==> src/rtl/demultiplexer_3.sv <==
// One-to-three stream demultiplexer with a one-entry holding register per channel.
// Optional drop counter for in_sel==3 words is enabled by defining DEMUX_ERR_CNT_EN.
module demultiplexer_3 #(
  parameter int WIDTH = 16
) (
  input  logic             clk,
  input  logic             rst_n,
  input  logic             in_valid,
  output logic             in_ready,
  input  logic [WIDTH-1:0] in_data,
  input  logic [1:0]       in_sel,
  output logic [WIDTH-1:0] out_data0,
  output logic [WIDTH-1:0] out_data1,
  output logic [WIDTH-1:0] out_data2,
  output logic [2:0]       out_valid,
  input  logic [2:0]       out_ready,
  output logic [7:0]       err_cnt
);

  logic             accept;
  logic [WIDTH-1:0] data_w [3];

  // A channel can take a word when empty or when its current word drains on this edge.
  always_comb begin
    in_ready = 1'b1;
    case (in_sel)
      2'd0:    in_ready = !out_valid[0] || out_ready[0];
      2'd1:    in_ready = !out_valid[1] || out_ready[1];
      2'd2:    in_ready = !out_valid[2] || out_ready[2];
      default: in_ready = 1'b1;
    endcase
  end

  assign accept = in_valid && in_ready;

  genvar gi;
  generate
    for (gi = 0; gi < 3; gi++) begin : g_ch
      logic             valid_reg;
      logic [WIDTH-1:0] data_reg;
      logic             wr;

      assign wr = accept && (in_sel == 2'(gi));

      always_ff @(posedge clk) begin
        if (!rst_n) begin
          valid_reg <= 1'b0;
          data_reg  <= '0;
        end else if (wr) begin
          valid_reg <= 1'b1;
          data_reg  <= in_data;
        end else if (valid_reg && out_ready[gi]) begin
          valid_reg <= 1'b0;
        end
      end

      assign out_valid[gi] = valid_reg;
      assign data_w[gi]    = data_reg;
    end
  endgenerate

  assign out_data0 = data_w[0];
  assign out_data1 = data_w[1];
  assign out_data2 = data_w[2];

`ifdef DEMUX_ERR_CNT_EN
  logic [7:0] err_cnt_reg;

  // Saturating count of words dropped for the invalid destination.
  always_ff @(posedge clk) begin
    if (!rst_n) begin
      err_cnt_reg <= 8'h00;
    end else if (accept && (in_sel == 2'd3) && (err_cnt_reg != 8'hFF)) begin
      err_cnt_reg <= err_cnt_reg + 8'h01;
    end
  end

  assign err_cnt = err_cnt_reg;
`else
  assign err_cnt = 8'h00;
`endif

endmodule

==> config.mk <==
export PLATFORM = asap7
export DESIGN_NAME = demultiplexer_3
export DESIGN_NICKNAME = d
export VERILOG_FILES = /design/src/rtl/demultiplexer_3.sv
export SDC_FILE = /design/constraint.sdc
export NUM_CORES = 1
export LEC_CHECK = 0
export ABC_AREA = 1
export BUFFER_PORTS_ARGS = -buffer_cell BUFx2_ASAP7_75t_R
export CELL_PAD_IN_SITES_DETAIL_PLACEMENT = 0
export CELL_PAD_IN_SITES_GLOBAL_PLACEMENT = 1
export CORE_UTILIZATION = 35
export CORNER = WC
export DETAILED_ROUTE_END_ITERATION = 10
export HOLD_SLACK_MARGIN = 12.0
export PLACE_DENSITY = 0.68
export SYNTH_ARGS = -nofsm -noshare
export SYNTH_HDL_FRONTEND = slang
export SYNTH_SLANG_ARGS = --single-unit
==> constraint.sdc <==
# times in ps, capacitances in fF
create_clock -name clk -period 810 [get_ports clk]
set_input_delay 81 -clock clk [delete_from_list [all_inputs] [get_ports clk]]
set_output_delay 81 -clock clk [all_outputs]
set_load 3 [all_outputs]
[Word-level counts from Yosys, hierarchy flattened]
Index checks and enable logic that the tools add are counted.
Operators by class
  $add $sub $neg: 0
  multiply operators: 0
  div/mod/pow operators: 0
  $lt $le $gt $ge: 0
  equal/unequal tests: 2
  shift-type cells: 0
  muxes and demuxes: 7
  bitwise logic cells: 0
  reduce and logical (&&, ||, !) cells: 17
Operators by type and width (count)
  $logic_and A1 B1 Y1: 7
  $mux W1: 6
  $reduce_bool A2 Y1: 3
  $logic_not A1 Y1: 3
  $logic_or A1 B1 Y1: 3
  $pmux W1 S3: 1
  $eq A2 B1 Y1 const B: 1
  $eq A2 B2 Y1 const B: 1
  $logic_not A2 Y1: 1
Storage, ports and cells
  register bits after elaboration: 51
  latch bits: 0
  bits in writable memories: 0
  bits in read-only memories: 0
  bits of input ports: 24
  output and inout bits: 60
  word-level logic and storage cells: 32
  memories: 0

[Depth between registers and ports, before layout]
Gate-level depths: netlist (run 1).
  depth in word-level cells: 6
  depth in mapped cells: 9
  mapped depth without buffers: 7

[Worst setup path after synthesis (run 1)]
Ideal clock, no wire load.
  kind: input-to-reg
  start point: input port in_sel[1]
  end point: register g_ch[2].data_reg[10], in the netlist out_data2[10]
  setup time: 29.9 ps
  arrival time: 324.9 ps
  required time: 780.1 ps
  path slack: 455.3 ps
  stages on the path: 6
  path buffers: 1
  cell sequence: INVx3 -> NOR2x2 -> INVx1 -> BUFx2 -> OAI21x1 -> AOI21x1
Between the ends
  longest elaborated chain between the ends: 4
  elaborated cells on any way between the ends: 6
  classes of those cells: eq/ne (2); mux (1); reduce/logical (3)
RTL lines
  start, declared: line 11  | input logic [1:0] in_sel,
  $eq A2 B2 Y1, or another cell as far along: line 26, 43
  $pmux W1 S3: line 26  | case (in_sel)
  $logic_and A1 B1 Y1: line 34  | assign accept = in_valid && in_ready;
  $logic_and A1 B1 Y1 (*): line 43  | assign wr = accept && (in_sel == 2'(gi));
  end signal, assigned: line 51  | data_reg <= in_data;
  end, declared: line 40  | logic [WIDTH-1:0] data_reg;
Mark *: on every way between the ends. The rest lies on a longest branch, timed or not.
A chain may end at the register's enable or synchronous reset.

[Worst setup path in the final report (run 1)]
  start point: input port in_sel[0]
  end point: output port in_ready
Between the ends
  longest elaborated chain between the ends: 2
  elaborated cells on any way between the ends: 4
  classes of those cells: eq/ne (2); mux (1); reduce/logical (1)
RTL lines
  $eq A2 B2 Y1, or another cell as far along: line 26
  $pmux W1 S3 (*): line 26
  end, declared: line 9  | output logic in_ready,
Marks and branches as above.

==> impl_metrics.json, run 1 <==
{
  "dp_hpwl_microns": 635,
  "power.density_nw_per_um2": 2460,
  "die_y_microns": 13.0,
  "setup_viol": 0,
  "p_total_mw": 0.118,
  "io_pins": 84,
  "fill_cells": 656,
  "power_frac_comb_pct": 20.4,
  "layout.nets": 396,
  "tightest_slew_ps": 224,
  "postSynthAreaPerCell_sq_um": 0.136,
  "netlist_instances": 311,
  "clkPwrFrac_pct": 27.9,
  "cts.repair.resized": 0,
  "cap_violations": 0,
  "syn_to_final_growth_pct": 13.5,
  "clock.fmax_mhz": 2270,
  "fin_tns_setup_ps": 0,
  "dr.pass1.iters": 3,
  "cts_setup_buffers": 0,
  "start_util_pct": 35.8,
  "cts_made_buffers": 5,
  "netlist_top_cells_count": "INVx1 (58), AOI21x1 (52), DFFHQNx1 (51)",
  "synth-seq-cells": 51,
  "cts-root-buf": "BUFx4",
  "drive_gt1_share_pct": 25.7,
  "place.port_buffers": 75,
  "switching_share_pct": 30.7,
  "gp_congestion": 0.521,
  "cts_sinks": 51,
  "synthFlopType": "DFFHQNx1",
  "seqPwrFrac_pct": 51.8,
  "cts_tree": "done",
  "startpoint_type": "primary input",
  "hold-worst-slack_ps": 34.6,
  "viasPerCell": 6.06,
  "drc_errors": 0,
  "via_count": 2745,
  "slew_headroom_pct": 30.1,
  "h-tree-depth": 2,
  "critPathMaxFanout": 19,
  "hold_path_class": "in -> reg",
  "path_clk_slew_ps": 41,
  "clockBufferDepth": 2,
  "intPower_mw": 0.0816,
  "slew_viol_final": 0,
  "drt_iter0_drc": 44,
  "grt_pass1_wl_mm": 1.36,
  "dieArea_sq_um": 169,
  "fin_crit_sh_pct": 54.3,
  "ys_warn_count": 1,
  "multiInputGateArea_sq_um": 21.0,
  "grt_max_degree": 52,
  "switching_power_mw": 0.0364,
  "skew_ps": 5.02,
  "die_width_microns": 13.0,
  "diodes": 0,
  "arrival_ps": 359,
  "overflow": 0,
  "hold_violations": 0,
  "synth_top_cells_by_area": "DFFHQNx1 (35%), NAND3x1 (18%), AOI21x1 (14%), OAI21x1 (13%), INVx1 (6.0%)",
  "synth_top_area_share_pct": 35.1,
  "rsz0062_at_grt": "no",
  "drt_wl_total_microns": 855,
  "register_area_sq_um": 14.9,
  "grt_pass1_vias": 2692,
  "synth_most_common_cell": "INVx1",
  "clkLatencyLatePin_ps": 83,
  "holdBufCountCts": 0,
  "period_needed_ps": 440,
  "synthArstFlopShare_pct": 0,
  "post_drt_wl_per_cell_microns": 1.89,
  "yosysSeqAreaShare_pct": 35.1,
  "synth.distinct_cells": 18,
  "synth_area_sq_um": 42.4,
  "grt_util_all_layers_pct": 6.37,
  "post-route-util_pct": 40.7,
  "status": "complete, no violations",
  "critPathRequiredTime_ps": 729,
  "ant_nets": 0,
  "ir_worst_vdd_v": 0.000924,
  "core_sq_um": 118,
  "critical_path_class": "in -> out",
  "end_kind": "primary output",
  "core.rowCount": 40,
  "p_leak_nw": 530,
  "netlist.top_cell.by_area": "DFFHQNx1"
}
## layout by cell type (no fill, tap or decap), types with 2 or more instances in the layout
master / instances
BUFx4: 5
TIELOx1: 8
NAND2x2: 2
DFFHQNx1: 51
INVx1: 57
NOR2x1: 6
INVx2: 3
NAND2x1: 4
BUFx2: 80
NAND3x1: 48
INVx3: 2
AOI21x1: 52
OAI21x1: 49
## layout make-up
| cell class | count | area share, % |
|---|---|---|
| clock buffers | 8 | 1.79 |
| inverters | 62 | 5.84 |
| multi-input cells | 164 | 43.7 |
| flip-flops and latches | 51 | 30.9 |
| well taps | 80 | 4.85 |
| tie cells | 8 | 0.727 |
| repair buffers | 80 | 12.2 |
## stage by stage
stage,instance area [sq um],setup slack [ps],cells
6_report,48.1,370,453
2_1_floorplan,42.7,455,318
3_5_place_dp,47.3,280,445
3_3_place_gp,47.3,289,445
4_1_cts,48.1,365,453
5_1_grt,48.1,344,453
## critical path, stage by stage
cell and delay, ps:
BUFx2 35, INVx2 22, NAND2x2 86, NOR2x1 46
NOR2x1 32, NAND2x1 18, BUFx2 38
## cell families (layout without fill, tap and decap cells)
logic type             count (synthesis)  after routing  synth area share [%]
AO/OA/AOI/OAI                        103            103                  28.3
buffers and inverters                 95            150                  15.3
AND/OR/NAND/NOR                       61             61                  21.2
flip-flops                            51             51                  35.1
other                                  1              8                 0.103
## per-layer routing
metal | track usage (%) | vias to the layer above | wire length (microns)
M1 | - | 1102 | -
M2 | 14.3 | 1470 | 357
M3 | 12.5 | 125 | 395
M4 | 2.30 | 48 | 60
M5 | 2.00 | 0 | 42
M6 | 0 | 0 | 0
M7 | 0 | - | 0
## path summary, 6_finish.rpt
| path | startpoint | end | slack (ps) | depth (start not counted) |
|---|---|---|---|---|
| worst max-delay path | in_sel[0] | in_ready | 370 | 7 |
| worst min-delay path | out_ready[2] | g_ch[2].valid_reg | 35 | 4 |
| worst max register to register | g_ch[1].valid_reg | out_data1[14] | 389 | 7 |
| worst min register to register | out_data2[10] | out_data2[10] | 92 | 3 |
## power by group through the flow
stage	Sequential (mW)	Combinational (mW)	Clock, mW
2_1_floorplan	0.0639	0.0212	0
3_3_place_gp	0.0639	0.0243	0
3_5_place_dp	0.0639	0.0245	0
4_1_cts	0.0613	0.0245	0.0334
5_1_grt	0.0614	0.0255	0.0357
6_report	0.0613	0.0241	0.0330
Power figures use the tool's default switching activity.
==> inputs of run 2 (changes only) <==
Settings changed: PLACE_DENSITY 0.68 to 0.71.
Clock period 810 ps to 370 ps, I/O delays scaled along.
==> run 2 against run 1 <==
  * Sequential power rose by 120%
  * Sequential cell count unchanged
  * Clock power is 88% higher
  * Via count grew 5.2%
  * Critical path type is now reg -> out
  * Critical endpoint unchanged
  * Largest power group unchanged
==> impl_metrics.json, run 2 (same netlist as run 1, synthesis figures left out) <==
{
  "crit_path_top_delay_cell": "DFFHQNx1",
  "via_count": 2887,
  "power_frac_comb_pct": 22.9,
  "switching_share_pct": 31.6,
  "cts_tree": "done",
  "final_cell_mix": "BUFx2 (102), INVx1 (57), AOI21x1 (52)",
  "ant_nets": 0,
  "grt_util_all_layers_pct": 6.53,
  "end_kind": "primary output",
  "drt_wl_total_microns": 860,
  "cpMostUsedCell": "NOR2x1",
  "grt_pass1_vias": 2875,
  "status": "complete, no violations",
  "grt_pass1_wl_mm": 1.40,
  "overflow": 0,
  "dieArea_sq_um": 169,
  "diodes": 0,
  "setup.worst_path.start": "g_ch[0].valid_reg",
  "use_m2_pct": 14.8,
  "drt_iter0_drc": 71,
  "intPower_mw": 0.173,
  "cts_sinks": 51,
  "critPathRequiredTime_ps": 333,
  "post_dp_cell_area_sq_um": 48.6,
  "grt_max_degree": 29,
  "p_leak_nw": 578,
  "drc_errors": 0,
  "cpPeakStageDelay_ps": 95,
  "power.density_nw_per_um2": 5000,
  "timing.critical_path.to": "in_ready",
  "cp_num_cells": 5,
  "rrSetupSlack_ps": 14,
  "post_drt_wl_per_cell_microns": 1.78,
  "hold-worst-slack_ps": 17.8,
  "grt.busiest_layer": "M2",
  "drive_gt1_share_pct": 31.4,
  "setup_viol": 0,
  "fin_tns_setup_ps": 0,
  "place.port_buffers": 75,
  "critPathMaxFanout": 2,
  "grt_use_m3_pct": 12.6,
  "hold_path_class": "in -> reg",
  "die_y_microns": 13.0,
  "final_common_cell": "BUFx2",
  "place_ws_ps": 10.6,
  "grt.m4_usage_pct": 2.49,
  "clkLatencyLatePin_ps": 85,
  "path_cells": "NOR2x1 > NOR2x1 > NOR2x1 > NAND2x1 > BUFx2",
  "r2r-start": "g_ch[2].valid_reg",
  "cp_num_buf_inv": 1,
  "seqPwrFrac_pct": 52.8,
  "viasPerCell": 5.96,
  "tightest_slew_ps": 165,
  "core_sq_um": 118,
  "slew_headroom_pct": 48.6,
  "dr.pass1.iters": 4,
  "die_width_microns": 13.0,
  "clock.fmax_mhz": 2800,
  "layout.nets": 428,
  "switching_power_mw": 0.0804,
  "rsz0062_at_grt": "yes",
  "core.rowCount": 40,
  "h-tree-depth": 2,
  "clkPwrFrac_pct": 24.3,
  "path_clk_slew_ps": 42,
  "postLayoutCellArea_sq_um": 50.9,
  "worst_slack_ps": 13.3,
  "fin_crit_sh_pct": 96.4,
  "cts-root-buf": "BUFx4",
  "slew_viol_final": 0,
  "critical_path.top_delay_family": "simple AND/OR/NAND/NOR gates",
  "reg2reg_to": "out_data1[10]",
  "syn_to_final_growth_pct": 19.9,
  "ir_worst_vdd_v": 0.00181,
  "arrival_ps": 320,
  "gp_congestion": 0.527,
  "cts_made_buffers": 5,
  "ff2ff_path_depth": 7,
  "io_pins": 84,
  "startpoint_type": "flip-flop",
  "dp_hpwl_microns": 665,
  "hold_violations": 0,
  "period_needed_ps": 357,
  "clockBufferDepth": 2,
  "cap_violations": 0,
  "critical_path_class": "reg -> out",
  "skew_ps": 5.74,
  "start_util_pct": 35.8
}
-- run 2: cell count changes in the layout (fill, tap and decap cells not counted) --
cell / delta
BUFx10: -1
BUFx2: +22
BUFx6f: +4
BUFx5: +2
BUFx3: +1
BUFx8: +2
INVx3: +1
-- run 2: cell type report --
class | instances | area (sq um)
fill | 638 | 67.5
multi-input combinational | 164 | 21.0
sequential | 51 | 14.9
timing repair buffer | 112 | 8.82
inverter | 62 | 2.81
tap | 80 | 2.33
clock buffer | 6 | 0.583
tie | 8 | 0.350
clock inverter | 1 | 0.0729
-- run 2: worst min-delay path by stage --
| stage | from | to | slack, ps | cells past startpoint |
|---|---|---|---|---|
| floorplan | in_data[3] | out_data1[3] | 54 | 2 |
| global placement | out_ready[2] | g_ch[2].valid_reg | 86 | 4 |
| detailed placement | out_ready[2] | g_ch[2].valid_reg | 86 | 4 |
| CTS | rst_n | out_data2[5] | 17 | 3 |
| global route | rst_n | out_data2[14] | 16 | 3 |
| finish | rst_n | out_data2[11] | 18 | 3 |
-- run 2: tightest hold or removal path: stages --
cell and delay (ps):
BUFx2 25, INVx3 41, AOI21x1 23
-- run 2: timing repair --
action	4_1_cts	5_1_grt
hold buffers	19	0
pin swaps	1	1
setup buffers	1	2
endpoints found under the setup margin	1	17
hold endpoints to repair	50	0
gates resized for setup	0	2
-- run 2: routing by layer --
layer  wire length (microns)  part of all wire [%]
M5                        36                   4.2
M3                       405                    47
M4                        70                   8.1
M6                         0                     0
M7                         0                     0
M2                       348                    40
-- run 2: through the flow --
step | util (%) | cells | total power, mW
floorplan | - | 318 | 0.186
global placement | 41.0 | 455 | 0.196
detailed placement | 41.0 | 455 | 0.196
CTS | 42.8 | 482 | 0.256
global route | 43.0 | 484 | 0.263
finish | 43.0 | 484 | 0.254
-- run 2: power by group through the flow --
stage / clock network, mW / registers (mW) / logic [mW]
after floorplan: 0 / 0.140 / 0.0460
after global placement: 0 / 0.140 / 0.0558
after detailed placement: 0 / 0.140 / 0.0559
after CTS: 0.0636 / 0.134 / 0.0586
after global routing: 0.0673 / 0.134 / 0.0614
final: 0.0619 / 0.134 / 0.0582
==> inputs of run 3 (changes only) <==
Settings changed: CTS_BUF_LIST set to BUFx16f_ASAP7_75t_R.
==> run 3 against run 2 <==
  * Count of clock-buffer cells in the layout is 1 lower
  * Register-to-register slack better by 2 ps
  * Sequential cell count stayed put
  * Clock power grew 97%
  * Wire length decreased by 0.81%
  * Clock skew fell by 1.9 ps
  * Die area is the same
  * Combinational power decreased by 5.0%
  * First-iteration DRC count decreased by 4.2%
  * Non-clock buffer count shrank 22
  * Global-route usage fell by 0.050 points
  * Fmax increased by 0.76%
==> impl_metrics.json, run 3 (same netlist as run 1, synthesis figures left out) <==
{
  "power.density_nw_per_um2": 6230,
  "drc_errors": 0,
  "p_leak_nw": 581,
  "hold-worst-slack_ps": 22.2,
  "cts_sinks": 51,
  "setup_viol": 0,
  "tightest_slew_ps": 164,
  "ant_nets": 0,
  "post-route-util_pct": 42.5,
  "diodes": 0,
  "grt_max_degree": 29,
  "grt_pass1_vias": 2789,
  "ir_worst_vdd_v": 0.00277,
  "die_y_microns": 13.0,
  "drt_wl_total_microns": 853,
  "end_kind": "flip-flop",
  "drive_gt1_share_pct": 27.2,
  "die_width_microns": 13.0,
  "dp_hpwl_microns": 665,
  "start_util_pct": 35.8,
  "fin_crit_sh_pct": 95.7,
  "critPathRequiredTime_ps": 402,
  "critPathMaxFanout": 26,
  "syn_to_final_growth_pct": 18.6,
  "hold_path_class": "in -> reg",
  "status": "complete, no violations",
  "register_area_sq_um": 14.9,
  "dr.pass1.iters": 4,
  "clockBufferDepth": 2,
  "clock.fmax_mhz": 2820,
  "period_needed_ps": 354,
  "hold_violations": 0,
  "startpoint_type": "flip-flop",
  "io_pins": 84,
  "skew_ps": 3.85,
  "fill_cells": 640,
  "viasPerCell": 6.03,
  "arrival_ps": 386,
  "h-tree-depth": 2,
  "post_drt_wl_per_cell_microns": 1.85,
  "grt_pass1_wl_mm": 1.38,
  "cap_violations": 0,
  "layout.nets": 406,
  "multiInputGateArea_sq_um": 21.0,
  "p_total_mw": 0.313,
  "cts_made_buffers": 5,
  "drt_iter0_drc": 68,
  "slew_headroom_pct": 48.7,
  "core.rowCount": 40,
  "cts-root-buf": "BUFx16f",
  "core_sq_um": 118,
  "post_dp_cell_area_sq_um": 48.6,
  "gp_congestion": 0.527,
  "use_m2_pct": 14.9,
  "cts_setup_buffers": 0,
  "final_cell_mix": "BUFx2 (79), INVx1 (58), AOI21x1 (52)",
  "dieArea_sq_um": 169,
  "place.port_buffers": 75,
  "rsz0062_at_grt": "yes",
  "grt_use_m3_pct": 12.3,
  "critical_path_class": "reg -> reg",
  "path_clk_slew_ps": 18,
  "grt.busiest_layer": "M2",
  "grt.m4_usage_pct": 2.51,
  "via_count": 2787,
  "clkLatencyLatePin_ps": 58,
  "final_common_cell": "BUFx2",
  "rrSetupSlack_ps": 16,
  "cts_tree": "done",
  "postLayoutCellArea_sq_um": 50.3,
  "overflow": 0,
  "slew_viol_final": 0,
  "grt_util_all_layers_pct": 6.47
}
## run 3: cell types whose count changed in the layout (fill, tap and decap cells not counted), sizes merged
cell,previous run,this run
BUF,118,95
INV,63,64
## run 3: worst paths after layout
path                          start           endpoint  depth (start not counted)
hold / removal         out_ready[2]  g_ch[2].valid_reg                          4
setup reg to reg  g_ch[0].valid_reg      out_data2[13]                          7
setup / recovery  g_ch[0].valid_reg      out_data2[13]                          7
hold reg to reg        out_data2[8]       out_data2[8]                          3
## run 3: repair_timing
action | 4_1_cts | 5_1_grt
hold buffers | 0 | 0
gates resized for setup | 0 | 1
endpoints found under the setup margin | 0 | 17
## run 3: layout make-up
cell class                 count  share of cell area [%]
timing repair buffer          90                    14.3
multi-input combinational    164                    41.8
tap                           80                    4.64
inverter                      62                    5.59
sequential                    51                    29.6
clock inverter                 2                   0.232
tie                            8                   0.696
clock buffer                   5                    3.19
## run 3: where the power goes
| part | switching (mW) | internal [mW] | total [mW] | leakage [nW] |
|---|---|---|---|---|
| Sequential | 0.00105 | 0.135 | 0.136 | 131 |
| Clock | 0.0474 | 0.0742 | 0.122 | 36.8 |
| Combinational | 0.0390 | 0.0159 | 0.0553 | 413 |
## run 3: through the flow
stage | instances | worst slack (ps) | setup TNS [ps]
after floorplan | 318 | 33.1 | 0
after global placement | 455 | 11.5 | 0
after detailed placement | 455 | 10.6 | 0
after CTS | 462 | 11.6 | 0
after global routing | 462 | -1.11 | -1.17
final | 462 | 16.0 | 0
## run 3: per-layer routing
metal | part of all wire, % | vias to the layer above | wire, microns
M1 | - | 1121 | -
M2 | 41 | 1479 | 352
M3 | 47 | 139 | 397
M4 | 7.9 | 48 | 67
M5 | 4.1 | 0 | 35
M6 | 0 | 0 | 0
M7 | 0 | - | 0
## run 3: worst max-delay path, stage by stage (launching register included)
cell	delay, ps
DFFHQNx1	86
NOR2x1	39
NOR2x1	26
NOR2x1	24
AOI21x1	30
BUFx8	68
NAND3x1	26
AOI21x1	20
